File: src/rtl/crc64_frame_ctrl.sv
// Word-to-bit sequencer for a serial CRC-64 LFSR: one word per handshake, MSB first, WORD_W+1 cycles per word.
// Optional frame_len word counter is enabled by defining CRC_FRAME_LEN_EN.
module crc64_frame_ctrl #(
  parameter int          WORD_W = 8,
  parameter logic [63:0] POLY   = 64'h42F0E1EBA9EA3693,
  parameter logic [63:0] INIT   = 64'h0,
  parameter logic [63:0] XOROUT = 64'h0
) (
  input  logic              CLK,
  input  logic              RST,
  input  logic              start,
  input  logic              s_valid,
  input  logic [WORD_W-1:0] s_data,
  input  logic              s_last,
  output logic              s_ready,
  output logic              busy,
  output logic              crc_valid,
`ifdef CRC_FRAME_LEN_EN
  output logic [15:0]       frame_len,
`endif
  output logic [63:0]       CRC
);

  localparam int CNT_W = (WORD_W > 1) ? $clog2(WORD_W) : 1;

  typedef enum logic [1:0] {
    ST_IDLE,
    ST_WAIT,
    ST_SHIFT
  } state_t;

  state_t            r_state;
  state_t            w_state_nxt;
  logic [63:0]       r_lfsr;
  logic [WORD_W-1:0] r_sh;
  logic [CNT_W-1:0]  r_cnt;
  logic              r_last;
  logic [63:0]       r_crc;
  logic              r_crc_valid;

  logic              w_fb;
  logic [63:0]       w_lfsr_nxt;
  logic              w_final_bit;

  assign w_fb        = r_lfsr[63] ^ r_sh[WORD_W-1];
  assign w_lfsr_nxt  = {r_lfsr[62:0], 1'b0} ^ (w_fb ? POLY : 64'h0);
  assign w_final_bit = (r_cnt == '0);

  always_ff @(posedge CLK) begin
    if (RST) r_state <= ST_IDLE;
    else     r_state <= w_state_nxt;
  end

  always_comb begin
    w_state_nxt = r_state;
    s_ready     = 1'b0;
    busy        = 1'b1;
    case (r_state)
      ST_IDLE: begin
        busy = 1'b0;
        if (start) w_state_nxt = ST_WAIT;
      end
      ST_WAIT: begin
        s_ready = 1'b1;
        if (s_valid) w_state_nxt = ST_SHIFT;
      end
      ST_SHIFT: begin
        if (w_final_bit) w_state_nxt = r_last ? ST_IDLE : ST_WAIT;
      end
      default: w_state_nxt = ST_IDLE;
    endcase
  end

  always_ff @(posedge CLK) begin
    if (RST) begin
      r_lfsr      <= INIT;
      r_sh        <= '0;
      r_cnt       <= '0;
      r_last      <= 1'b0;
      r_crc       <= 64'h0;
      r_crc_valid <= 1'b0;
    end else begin
      r_crc_valid <= 1'b0;
      case (r_state)
        ST_IDLE: begin
          if (start) r_lfsr <= INIT;
        end
        ST_WAIT: begin
          if (s_valid) begin
            r_sh   <= s_data;
            r_last <= s_last;
            r_cnt  <= CNT_W'(WORD_W - 1);
          end
        end
        ST_SHIFT: begin
          r_lfsr <= w_lfsr_nxt;
          r_sh   <= r_sh << 1;
          if (!w_final_bit) r_cnt <= r_cnt - 1'b1;
          // The result is taken from the post-shift LFSR so the last bit is included.
          if (w_final_bit && r_last) begin
            r_crc       <= w_lfsr_nxt ^ XOROUT;
            r_crc_valid <= 1'b1;
          end
        end
        default: ;
      endcase
    end
  end

`ifdef CRC_FRAME_LEN_EN
  logic [15:0] r_frame_len;

  always_ff @(posedge CLK) begin
    if (RST) begin
      r_frame_len <= 16'h0;
    end else if (r_state == ST_IDLE && start) begin
      r_frame_len <= 16'h0;
    end else if (r_state == ST_WAIT && s_valid && r_frame_len != 16'hFFFF) begin
      r_frame_len <= r_frame_len + 16'h1;
    end
  end

  assign frame_len = r_frame_len;
`endif

  assign CRC       = r_crc;
  assign crc_valid = r_crc_valid;

endmodule
File: config.mk
export PLATFORM = ihp-sg13g2
export DESIGN_NAME = crc64_frame_ctrl
export DESIGN_NICKNAME = d
export VERILOG_FILES = /design/src/rtl/crc64_frame_ctrl.sv
export SDC_FILE = /design/constraint.sdc
export NUM_CORES = 1
export LEC_CHECK = 0
export BUFFER_PORTS_ARGS = -buffer_cell sg13g2_buf_2
export CORE_ASPECT_RATIO = 0.8
export CORE_UTILIZATION = 50
export CTS_CLUSTER_SIZE = 6
export DETAILED_ROUTE_END_ITERATION = 6
export PLACE_DENSITY = 0.8
export SETUP_SLACK_MARGIN = 0.4
export SLEW_MARGIN = 20
export SYNTH_ARGS = -nofsm -noshare
export SYNTH_HDL_FRONTEND = slang
export SYNTH_SLANG_ARGS = --single-unit
File: constraint.sdc
create_clock -name CLK -period 1.5 [get_ports CLK]
set_input_delay 0.15 -clock CLK [delete_from_list [all_inputs] [get_ports CLK]]
set_output_delay 0.15 -clock CLK [all_outputs]
set_load 0.02 [all_outputs]
==> results of run 1 <==
## critical path, stage by stage (launching register included)
cell and delay, ns:
dfrbpq_2 0.19, nor2b_2 0.14, and4_2 0.30, buf_8 0.12, buf_1 0.09, nand2_2 0.06
a21oi_2 0.07
## state kept, by name, indices dropped and copies added, names as in the netlist
signal	count
r_sh	8
crc_valid	1
r_cnt	3
r_last	1
r_state	2
r_lfsr	64
CRC	64
## report_power, final
group	internal (mW)	switching, mW
sequential	5.22	0.0193
combinational	0.151	0.249
clock	3.19	1.37
## area by class of cell
type / instances / share of cell area
flip-flops and latches: 143 / 0.428
inverters: 4 / 0.00133
clock buffers: 49 / 0.0917
multi-input cells: 455 / 0.288
repair buffers: 177 / 0.123
clock inverters: 15 / 0.00498
tie cells: 143 / 0.0633
## layer usage
metal,wire length [µm],GRT usage
Metal5,0,0
Metal3,9070,0.121
Metal2,11600,0.187
Metal4,179,0
## cells by family (layout without fill, tap and decap cells)
family	count (synthesis)	count (layout)	synth area share
AO/OA/AOI/OAI	107	107	0.109
XOR/XNOR	33	33	0.0383
buffers and inverters	58	245	0.0640
flip-flops	143	143	0.561
multiplexers	7	7	0.0102
other	1	143	0.000581
AND/OR/NAND/NOR	308	308	0.217
## repair_timing
action	in CTS	in global routing
hold buffers	4	0
setup endpoints to repair	122	120
pin swaps	3	63
setup buffers	9	14
resized for setup	28	48
endpoints found under the hold margin	2	0
cloned	0	0
## per-stage QoR
step	power, mW	hold slack (ns)	std cells	utilization	area (µm²)
6_report	10.2	0.0853	986	0.665	16400
5_1_grt	10.5	0.0745	986	0.665	16400
4_1_cts	10.2	0.0578	972	0.645	15900
3_5_place_dp	5.62	0.288	895	0.571	14100
3_3_place_gp	5.61	0.286	895	0.571	14100
2_1_floorplan	5.54	0.259	799	-	13500
## worst max path at each step
stage / start / to / slack, ns
after floorplan: r_state[1] / CRC[26] / 0.44
after global placement: r_state[1] / r_lfsr[39] / 0.24
after detailed placement: r_state[1] / r_lfsr[36] / 0.17
after CTS: r_sh[7] / CRC[19] / 0.38
after global routing: r_state[1] / CRC[21] / 0.36
final: r_state[1] / CRC[21] / 0.40
## layout by cell type, fill, tap and decap left out, types with 2 or more instances in the layout
| master | synthesis | routed |
|---|---|---|
| tiehi | 1 | 143 |
| dfrbpq_1 | 143 | 139 |
| nand2_1 | 136 | 131 |
| buf_2 | 8 | 96 |
| nand2_2 | 59 | 64 |
| a21oi_2 | 60 | 62 |
| nor2_1 | 53 | 52 |
| buf_1 | 27 | 47 |
| buf_8 | 2 | 40 |
| nand3b_1 | 34 | 34 |
| a22oi_1 | 33 | 33 |
| xor2_1 | 33 | 33 |
| buf_16 | 7 | 24 |
| inv_1 | 4 | 19 |
| buf_4 | 10 | 15 |
| nor3_1 | 8 | 8 |
| a21oi_1 | 10 | 8 |
| mux2_1 | 7 | 7 |
| dlygate4sd3_1 | 0 | 4 |
| dfrbpq_2 | 0 | 4 |
| nand2b_1 | 3 | 3 |
| and2_1 | 3 | 3 |
| nor2b_2 | 2 | 2 |
| or2_1 | 2 | 2 |
| nand3_1 | 2 | 2 |
| o21ai_1 | 2 | 2 |
| nor2_2 | 1 | 2 |
==> impl_table.tex, run 1 <==
\begin{tabular}{lr}
\hline
Metric & Value \\
\hline
\multicolumn{2}{l}{\textbf{Synthesis}} \\
Yosys reg bits & 143 \\
Cell count after synthesis & 657 \\
Synth top cells by count & dfrbpq\_1, nand2\_1, a21oi\_2 \\
Post-synth top flop & dfrbpq\_1 \\
Synthesis Warnings & 1 \\
Netlist Area Pre-Place & 12500 µm² \\
Main area contributors after synthesis & dfrbpq\_1, nand2\_1, a21oi\_2, nand2\_2, xor2\_1 \\
Portion of the post-synthesis area used by sequential elements & 0.561 \\
Most repeated cell in the gate-level netlist after synthesis & dfrbpq\_1 \\
Count of cell types in the netlist & 32 \\
Proportion of netlist area held by the largest area contributor & 0.561 \\
Cell type with the largest total area after synthesis & dfrbpq\_1 \\
Avg Synthesized Cell Area & 19.0 µm² \\
\multicolumn{2}{l}{\textbf{Layout}} \\
Multi-input gate area in the final layout & 4710 µm² \\
Post-layout net count & 986 \\
Area growth from synthesis to final layout & 31.2\% \\
Reg area & 7010 µm² \\
Layout cell share with drive strength beyond 1 & 0.315 \\
Number of filler cells placed in the layout & 1162 \\
Inserted Diodes & 0 \\
\multicolumn{2}{l}{\textbf{GRT}} \\
Total global-route track usage & 0.0750 \\
Maximum number of pins on one net before global-route repair & 17 \\
Sum of overflow across all layers after global routing & 0 \\
Wire length of the first global-routing pass & 33.2 mm \\
Via count of the first global-routing pass & 5418 \\
Number of antenna violations at the first check in global routing & 0 \\
\multicolumn{2}{l}{\textbf{Job}} \\
Max-cap violation count & 0 \\
\multicolumn{2}{l}{\textbf{Timing}} \\
Count of pins over their slew limit & 0 \\
Skew final & 0.00833 ns \\
Number of max-fanout violations in the final report & 1 \\
Minimum setup slack in the final design & 0.403 ns \\
Worst slew margin relative to its limit & 0.903 \\
Total count of hold-check failures in the final report & 0 \\
Final Cycle Share & 0.731 \\
Actual transition at the worst max-transition pin & 0.242 ns \\
Final setup violation count & 0 \\
Fmax & 0.912 GHz \\
Unrepaired setup endpoints after global routing & true \\
Final min period & 1.10 ns \\
Total Negative Setup Slacks & 0 ns \\
\multicolumn{2}{l}{\textbf{Clock network}} \\
CTS tree & built \\
Maximum buffer depth of the clock tree & 3 \\
Clk slew on worst S/H paths & 0.03 ns \\
Clk sinks & 143 \\
Maximum level of the CTS H-tree & 5 \\
Clk Latency, worst-skew pair & 0.36 ns \\
Buffer cell driving the clock tree root & buf\_8 \\
Clock buffer count from CTS & 49 \\
\multicolumn{2}{l}{\textbf{Floorplan}} \\
Vert. Die Dim & 176 µm \\
Number of cell rows & 37 \\
Width of the die & 212 µm \\
Initial standard-cell utilization of the core & 0.507 \\
Ports placed on the boundary & 80 \\
Overall die area & 37300 µm² \\
Number of well taps & 0 \\
Floorplan core area & 24600 µm² \\
\multicolumn{2}{l}{\textbf{Setup path}} \\
Worst-case reg-to-reg path depth & 6 \\
Setup crit end kind & flop \\
Critical Path Source Type & flop \\
Worst setup path class & reg -> reg \\
Minimum setup slack among reg-to-reg paths & 0.40 ns \\
Signal arrival time at the worst endpoint & 1.33 ns \\
Crit Reg-Reg Endpoint & CRC[21] \\
Reg-to-reg critical path startpoint & r\_state[1] \\
CP Data Required Time & 1.73 ns \\
Peak fanout along the critical path & 7 \\
\multicolumn{2}{l}{\textbf{Pwr}} \\
Static leakage & 642 nW \\
Pwr Density & 622 nW/µm² \\
Peak ir drop on the vdd network & 12.1 mV \\
\multicolumn{2}{l}{\textbf{Hold path}} \\
Worst hold-check path type & in -> reg \\
Instance count along the most critical hold path & 5 \\
Worst Hold End & r\_state[0] \\
Hold path start & start \\
\multicolumn{2}{l}{\textbf{Route}} \\
Via total after detailed routing & 5046 \\
1st-pass router iterations & 4 \\
Number of DRC violations after detailed-routing iteration 0 & 190 \\
Detailed-route wire length & 20.9 mm \\
Final ANT Viol Nets & 0 \\
DR DRC count & 0 \\
Average vias per placed instance & 5.12 \\
DR WL/cell & 21.2 µm \\
\multicolumn{2}{l}{\textbf{Run status}} \\
Violated checks & max-fanout violations \\
Run status & finished, violations left \\
\multicolumn{2}{l}{\textbf{Place}} \\
Half-perimeter wire length after placement & 15.1 mm \\
Number of buffer cells added on primary ports & 79 \\
GP Congestion & 0.492 \\
Setup WS pre-CTS & 0.174 ns \\
\hline
\end{tabular}
(Power assumes the default switching activity.)
==> run 2: changes to the inputs <==
- ABC_AREA: unset -> 1
- PLACE_DENSITY: 0.8 -> 0.79
- clock period: 1.5 -> 1.1 ns (I/O delays scaled with it)
==> run 2 against run 1 <==
Cell count grew 22%. Combinational power grew to 3.1 times the previous value. Global-route usage up 2.6 points. Clock skew hardly changed. Critical endpoint is now CRC[27]. Utilization is 14 points higher. Routed wire length increased by 47%. The flow still finishes with violations (max-fanout violations). Fmax up 0.69%.
==> impl_table.tex, run 2 <==
\begin{tabular}{lr}
\hline
Metric & Value \\
\hline
\multicolumn{2}{l}{\textbf{Route}} \\
Metal4 WL post-DR & 1.40 mm (+680\%) \\
Average vias per placed instance & 5.52 (+7.9\%) \\
Detailed-route wire length & 30.7 mm (+47\%) \\
Length of routed wiring on Metal2 & 17.4 mm (+50\%) \\
Final ANT Viol Nets & 0 (unchanged) \\
DR WL/cell & 25.6 µm (+21\%) \\
1st-pass router iterations & 4 (unchanged) \\
DR DRC count & 0 (unchanged) \\
Metal3 wirelength from detailed routing & 11.9 mm (+31\%) \\
Via total after detailed routing & 6619 (+31\%) \\
Topmost layer with routed signal wires & Metal5 \\
Number of DRC violations after detailed-routing iteration 0 & 372 (+96\%) \\
\multicolumn{2}{l}{\textbf{Timing}} \\
WHS & 0.0175 ns (-0.0678 ns) \\
Final setup violation count & 0 (unchanged) \\
Final min period & 1.09 ns (-0.00751 ns) \\
Actual transition at the worst max-transition pin & 0.224 ns (-0.0180 ns) \\
Final Cycle Share & 0.990 (+0.259) \\
Total count of hold-check failures in the final report & 0 (unchanged) \\
Minimum setup slack in the final design & 0.0108 ns (-0.392 ns) \\
Unrepaired setup endpoints after global routing & true \\
Worst slew margin relative to its limit & 0.911 (+0.00718) \\
Count of pins over their slew limit & 0 (unchanged) \\
Fmax & 0.918 GHz (+0.69\%) \\
Number of max-fanout violations in the final report & 1 (unchanged) \\
Skew final & 0.00806 ns (-0.000268 ns) \\
\multicolumn{2}{l}{\textbf{Setup path}} \\
Buffer and inverter count on the worst path & 4 (+2) \\
Source of the critical timing path & r\_state[0] \\
CP Data Required Time & 1.34 ns (-0.39 ns) \\
Worst-case reg-to-reg path depth & 10 (+4) \\
Critical Path Max Stage Delay & 0.23 ns (-0.07 ns) \\
Cell chain of the critical path & inv\_16 -> nand2\_2 -> nor2\_2 -> nand2\_2 -> buf\_8 -> buf\_16 -> buf\_16 -> nand2b\_1 -> nand2\_2 -> nor2\_2 \\
Critical Path Most Common Cell & nand2\_2 \\
Number of gates on the worst path with buffers counted & 10 (+4) \\
Worst setup path class & reg -> reg \\
Kind of cell adding the most delay to the critical path & simple AND/OR/NAND/NOR gates \\
Peak fanout along the critical path & 7 (unchanged) \\
Critical Path Source Type & flop \\
Setup crit end kind & flop \\
Reg-to-reg critical path startpoint & r\_state[0] \\
Minimum setup slack among reg-to-reg paths & 0.01 ns (-0.39 ns) \\
CP max-delay cell & dfrbpq\_2 \\
Signal arrival time at the worst endpoint & 1.33 ns (about the same) \\
Crit Reg-Reg Endpoint & CRC[27] \\
CP endpoint & CRC[27] \\
\multicolumn{2}{l}{\textbf{GRT}} \\
Number of antenna violations at the first check in global routing & 0 (unchanged) \\
Total global-route track usage & 0.101 (+0.0257) \\
Wire length of the first global-routing pass & 44.8 mm (+35\%) \\
Via count of the first global-routing pass & 6642 (+23\%) \\
Maximum number of pins on one net before global-route repair & 17 (unchanged) \\
Sum of overflow across all layers after global routing & 0 (unchanged) \\
\multicolumn{2}{l}{\textbf{Layout}} \\
Number of filler cells placed in the layout & 846 (-27\%) \\
Inserted Diodes & 0 (unchanged) \\
Commonest non-fill, non-tap cell in the layout & buf\_8 \\
Post-layout net count & 1199 (+22\%) \\
Area growth from synthesis to final layout & 56.5\% \\
Commonest cells after routing, fill and taps aside & buf\_8, tiehi, buf\_1 \\
Reg area & 7130 µm² (+1.7\%) \\
Multi-input gate area in the final layout & 5190 µm² (+10\%) \\
Layout cell share with drive strength beyond 1 & 0.406 (+0.0908) \\
Final instance area & 20200 µm² (+23\%) \\
\multicolumn{2}{l}{\textbf{Run status}} \\
Violated checks & max-fanout violations \\
Run status & finished, violations left \\
\multicolumn{2}{l}{\textbf{Floorplan}} \\
Initial standard-cell utilization of the core & 0.515 (+0.00822) \\
Floorplan core area & 25000 µm² (+1.6\%) \\
Ports placed on the boundary & 80 (unchanged) \\
Overall die area & 38300 µm² (+2.7\%) \\
Vert. Die Dim & 179 µm (+1.3\%) \\
Number of well taps & 0 (unchanged) \\
Number of cell rows & 37 (unchanged) \\
Width of the die & 215 µm (+1.4\%) \\
\multicolumn{2}{l}{\textbf{Clock network}} \\
Maximum level of the CTS H-tree & 5 (unchanged) \\
Clk slew on worst S/H paths & 0.03 ns (about the same) \\
CTS tree & built \\
Clk Latency, worst-skew pair & 0.37 ns (about the same) \\
Clk sinks & 143 (unchanged) \\
Maximum buffer depth of the clock tree & 3 (unchanged) \\
Buffer cell driving the clock tree root & buf\_8 \\
Clock buffer count from CTS & 49 (unchanged) \\
\multicolumn{2}{l}{\textbf{Hold path}} \\
Worst hold-check path type & in -> reg \\
\multicolumn{2}{l}{\textbf{Place}} \\
GP Congestion & 0.487 (-1.0\%) \\
Number of buffer cells added on primary ports & 79 (unchanged) \\
Setup WS pre-CTS & -0.0171 ns (-0.191 ns) \\
Half-perimeter wire length after placement & 17.6 mm (+17\%) \\
Placed Instance Area & 14900 µm² (+6.0\%) \\
\multicolumn{2}{l}{\textbf{Pwr}} \\
Peak ir drop on the vdd network & 15.6 mV (+30\%) \\
Total power & 14.8 mW (+45\%) \\
Static leakage & 548 nW (-15\%) \\
Pwr Density & 733 nW/µm² (+18\%) \\
\multicolumn{2}{l}{\textbf{Synthesis}} \\
Cell type with the largest total area after synthesis & dfrbpq\_1 \\
Main area contributors after synthesis & dfrbpq\_1, nor2\_1, nand2\_1, nand3\_1, a21oi\_2 \\
Avg Synthesized Cell Area & 16.8 µm² (-12\%) \\
Count of cell types in the netlist & 24 (-25\%) \\
Most repeated cell in the gate-level netlist after synthesis & dfrbpq\_1 \\
Proportion of netlist area held by the largest area contributor & 0.543 (-0.0178) \\
Portion of the post-synthesis area used by sequential elements & 0.543 (-0.0178) \\
Yosys reg bits & 143 (unchanged) \\
Post-synth top flop & dfrbpq\_1 \\
Cell count after synthesis & 770 (+17\%) \\
Synth top cells by count & dfrbpq\_1, nor2\_1, nand2\_1 \\
Netlist Area Pre-Place & 12900 µm² (+3.3\%) \\
Synthesis Warnings & 1 (unchanged) \\
\multicolumn{2}{l}{\textbf{Job}} \\
Max-cap violation count & 0 (unchanged) \\
\hline
\end{tabular}
==> run 2: where the power goes <==
part | internal [mW] | switching (mW)
clock | 4.35 | 1.97
combinational | 0.604 | 0.635
sequential | 7.18 | 0.0566
==> run 2: worst min-delay path by stage <==
stage | from | to | slack (ns) | depth (start not counted)
5_1_grt | s_data[3] | r_sh[3] | 0.01 | 4
2_1_floorplan | s_data[0] | r_sh[0] | 0.22 | 2
4_1_cts | s_data[4] | r_sh[4] | 0.004 | 4
3_3_place_gp | s_data[0] | r_sh[0] | 0.30 | 3
3_5_place_dp | CRC[49] | CRC[49] | 0.30 | 2
6_report | s_data[4] | r_sh[4] | 0.02 | 4
==> run 2: cell type report <==
type	instances	share of cell area
sequential	143	0.353
multi-input combinational	522	0.257
timing repair buffer	281	0.243
clock buffer	49	0.0745
tie	143	0.0514
inverter	46	0.0171
clock inverter	15	0.00404
==> run 2: logic make-up (layout without fill, tap and decap cells) <==
group	count (synthesis)	in the layout	share of synthesized area
AND/OR/NAND/NOR	407	407	0.264
flip-flops	143	143	0.543
AO/OA/AOI/OAI	115	115	0.0975
buffers and inverters	104	391	0.0949
other	1	143	0.000562
==> run 2: routing by layer <==
layer,global-route usage,vias to the layer above
Metal5,0,-
Metal4,0.00862,4
Metal3,0.145,230
Metal2,0.263,3033
Metal1,-,3352
==> run 2: timing repair <==
action | 4_1_cts | 5_1_grt
resized for setup | 281 | 104
endpoints found under the setup margin | 210 | 210
pin swaps | 105 | 64
hold endpoints to repair | 5 | 0
hold buffers | 5 | 0
setup buffers | 64 | 25
==> run 2: per-stage QoR <==
step                      setup TNS (ns)  utilization  cells
final                                  0        0.806   1199
after global routing              -0.311        0.806   1199
after CTS                              0        0.771   1174
after detailed placement         -0.0338        0.595   1041
after global placement                 0        0.595   1041
after floorplan                        0            -    912
==> run 2: tightest hold or removal path, stage by stage <==
cell and delay, ns:
buf_2 0.06, nand2_1 0.03, and3_1 0.12, nor2_2 0.03
==> run 3: changes to the inputs <==
- clock period: 1.1 -> 1.3 ns (I/O delays scaled with it)
==> run 3 against run 2 <==
The run still ends with max-fanout violations unresolved. Die area did not move. Hold slack gained 0.0055 ns. Power is 16% lower. Sequential share of layout area grew 2.6 points. Combinational power decreased by 19%. Routed wire length fell by 11%. First-iteration DRC count increased by 23%. Clock-buffer cell count is the same. Via count shrank 6.7%. Critical path depth shrank 1. Clock skew decreased by 0.0012 ns. Critical path type unchanged. Critical endpoint is now r_lfsr[5]. Largest cell class unchanged.
==> impl_table.tex, run 3 (same netlist as run 2, synthesis figures left out) <==
\begin{tabular}{lr}
\hline
Metric & Value \\
\hline
\multicolumn{2}{l}{\textbf{Layout}} \\
Commonest non-fill, non-tap cell in the layout & tiehi \\
Layout cell share with drive strength beyond 1 & 0.359 (-0.0472) \\
Commonest cells after routing, fill and taps aside & tiehi, dfrbpq\_1, buf\_2 \\
Area growth from synthesis to final layout & 43.3\% \\
Multi-input gate area in the final layout & 5220 µm² (+0.59\%) \\
Post-layout net count & 1131 (-5.7\%) \\
Inserted Diodes & 0 (unchanged) \\
Final non-filler cell total & 1131 (-5.7\%) \\
Number of filler cells placed in the layout & 1018 (+20\%) \\
Reg area & 7010 µm² (-1.6\%) \\
\multicolumn{2}{l}{\textbf{Timing}} \\
Final min period & 1.08 ns (-0.0114 ns) \\
Actual transition at the worst max-transition pin & 0.250 ns (+0.0265 ns) \\
Final setup violation count & 0 (unchanged) \\
Fmax & 0.928 GHz (+1.1\%) \\
Total count of hold-check failures in the final report & 0 (unchanged) \\
Count of pins over their slew limit & 0 (unchanged) \\
Number of max-fanout violations in the final report & 1 (unchanged) \\
Total Negative Setup Slacks & 0 ns (unchanged) \\
Unrepaired setup endpoints after global routing & true \\
Minimum setup slack in the final design & 0.222 ns (+0.211 ns) \\
Skew final & 0.00690 ns (-0.00116 ns) \\
Worst slew margin relative to its limit & 0.900 (-0.0106) \\
Final Cycle Share & 0.829 (-0.161) \\
\multicolumn{2}{l}{\textbf{Run status}} \\
Violated checks & max-fanout violations \\
Run status & finished, violations left \\
\multicolumn{2}{l}{\textbf{Clock network}} \\
Maximum buffer depth of the clock tree & 3 (unchanged) \\
Clk Latency, worst-skew pair & 0.37 ns (about the same) \\
CTS tree & built \\
Clock buffer count from CTS & 49 (unchanged) \\
Buffer cell driving the clock tree root & buf\_8 \\
Clk slew on worst S/H paths & 0.03 ns (about the same) \\
Maximum level of the CTS H-tree & 5 (unchanged) \\
Clk sinks & 143 (unchanged) \\
\multicolumn{2}{l}{\textbf{Setup path}} \\
Peak fanout along the critical path & 5 (-2) \\
CP max-delay cell & dfrbpq\_2 \\
Cell chain of the critical path & inv\_16 -> buf\_1 -> o21ai\_1 -> buf\_8 -> buf\_16 -> buf\_16 -> buf\_16 -> a22oi\_1 -> nor2\_1 \\
Critical Path Max Stage Delay & 0.24 ns (about the same) \\
Buffer and inverter count on the worst path & 6 (+2) \\
Worst setup path class & reg -> reg \\
Crit Reg-Reg Endpoint & r\_lfsr[5] \\
Kind of cell adding the most delay to the critical path & buffers and inverters \\
Setup crit end kind & flop \\
Source of the critical timing path & r\_state[0] \\
CP Data Required Time & 1.53 ns (+0.19 ns) \\
Reg-to-reg critical path startpoint & r\_state[0] \\
Worst-case reg-to-reg path depth & 9 (-1) \\
Critical Path Source Type & flop \\
Signal arrival time at the worst endpoint & 1.31 ns (-0.02 ns) \\
Critical Path Most Common Cell & buf\_16 \\
Minimum setup slack among reg-to-reg paths & 0.22 ns (+0.21 ns) \\
\multicolumn{2}{l}{\textbf{Floorplan}} \\
Width of the die & 215 µm (unchanged) \\
Ports placed on the boundary & 80 (unchanged) \\
Vert. Die Dim & 179 µm (unchanged) \\
Number of well taps & 0 (unchanged) \\
Floorplan core area & 25000 µm² (unchanged) \\
Initial standard-cell utilization of the core & 0.515 (unchanged) \\
Overall die area & 38300 µm² (unchanged) \\
Number of cell rows & 37 (unchanged) \\
\multicolumn{2}{l}{\textbf{GRT}} \\
Wire length of the first global-routing pass & 40.0 mm (-11\%) \\
Total global-route track usage & 0.0905 (-0.0102) \\
Number of antenna violations at the first check in global routing & 0 (unchanged) \\
Sum of overflow across all layers after global routing & 0 (unchanged) \\
Maximum number of pins on one net before global-route repair & 17 (unchanged) \\
Via count of the first global-routing pass & 6220 (-6.4\%) \\
\multicolumn{2}{l}{\textbf{Place}} \\
Placed Cells & 1030 (-1.1\%) \\
Setup WS pre-CTS & 0.0608 ns (+0.0780 ns) \\
Number of buffer cells added on primary ports & 79 (unchanged) \\
Half-perimeter wire length after placement & 17.4 mm (-1.4\%) \\
GP Congestion & 0.481 (-1.2\%) \\
\multicolumn{2}{l}{\textbf{Pwr}} \\
Peak ir drop on the vdd network & 8.88 mV (-43\%) \\
Pwr Density & 672 nW/µm² (-8.3\%) \\
Static leakage & 589 nW (+7.5\%) \\
\multicolumn{2}{l}{\textbf{Hold path}} \\
Worst Hold End & r\_sh[2] \\
Instance count along the most critical hold path & 4 (unchanged) \\
Hold path start & s\_data[2] \\
Worst hold-check path type & in -> reg \\
\multicolumn{2}{l}{\textbf{Route}} \\
Final ANT Viol Nets & 0 (unchanged) \\
Number of DRC violations after detailed-routing iteration 0 & 459 (+23\%) \\
1st-pass router iterations & 5 (+1) \\
DR DRC count & 0 (unchanged) \\
Via total after detailed routing & 6176 (-6.7\%) \\
Metal4 WL post-DR & 1.03 mm (-27\%) \\
Length of routed wiring on Metal2 & 15.1 mm (-13\%) \\
Detailed-route wire length & 27.4 mm (-11\%) \\
Average vias per placed instance & 5.46 (-1.1\%) \\
Metal3 wirelength from detailed routing & 11.3 mm (-5.4\%) \\
DR WL/cell & 24.2 µm (-5.4\%) \\
\multicolumn{2}{l}{\textbf{Job}} \\
Max-cap violation count & 0 (unchanged) \\
\hline
\end{tabular}
-- run 3: changes by cell type in the layout (fill, tap and decap cells not counted), sizes merged --
cell	delta
buf	-66
dlygate4sd3	-2
-- run 3: where the power goes --
part / total [mW] / switching [mW] / internal, mW
sequential: 6.11 / 0.0443 / 6.07
clock: 5.30 / 1.62 / 3.68
combinational: 1.01 / 0.515 / 0.499
total: 12.4 / 2.18 / 10.2
-- run 3: metrics by stage --
| stage | utilization | hold WS [ns] | cell area [µm²] | total power, mW |
|---|---|---|---|---|
| floorplan | - | 0.244 | 13900 | 6.61 |
| global placement | 0.583 | 0.293 | 14600 | 6.72 |
| detailed placement | 0.583 | 0.295 | 14600 | 6.74 |
| CTS | 0.700 | 0.0121 | 17500 | 12.2 |
| global route | 0.739 | 0.00302 | 18500 | 12.8 |
| finish | 0.739 | 0.0231 | 18500 | 12.4 |
-- run 3: layout make-up --
cell class / instances / area share
inverters: 46 / 0.0176
clock inverters: 15 / 0.00441
multi-input cells: 522 / 0.282
clock buffers: 49 / 0.0813
tie cells: 143 / 0.0561
flip-flops and latches: 143 / 0.379
repair buffers: 213 / 0.179
-- run 3: per-layer routing --
layer | share of wire | GRT usage
Metal5 | 0.0018 | 0
Metal4 | 0.038 | 0
Metal3 | 0.41 | 0.142
Metal2 | 0.55 | 0.230
-- run 3: tightest hold or removal path: cells and delay by family --
family | cells | cell delay, ns
buf+inv | 1 | 0.06
simple gates | 3 | 0.17
-- run 3: timing repair --
action                     4_1_cts  5_1_grt
resized for setup              167      105
hold buffers                     3        0
setup endpoints to repair      140      144
pin swaps                       33       58
hold endpoints to repair         3        0
setup buffers                   23       11
-- run 3: how the worst max path moves through the flow --
stage	endpoint	slack (ns)	cells after the start
after floorplan	r_sh[7]	0.37	7
after global placement	CRC[1]	0.11	7
after detailed placement	CRC[7]	0.06	7
after CTS	CRC[52]	0.29	9
after global routing	CRC[47]	0.14	9
final	r_lfsr[5]	0.22	9
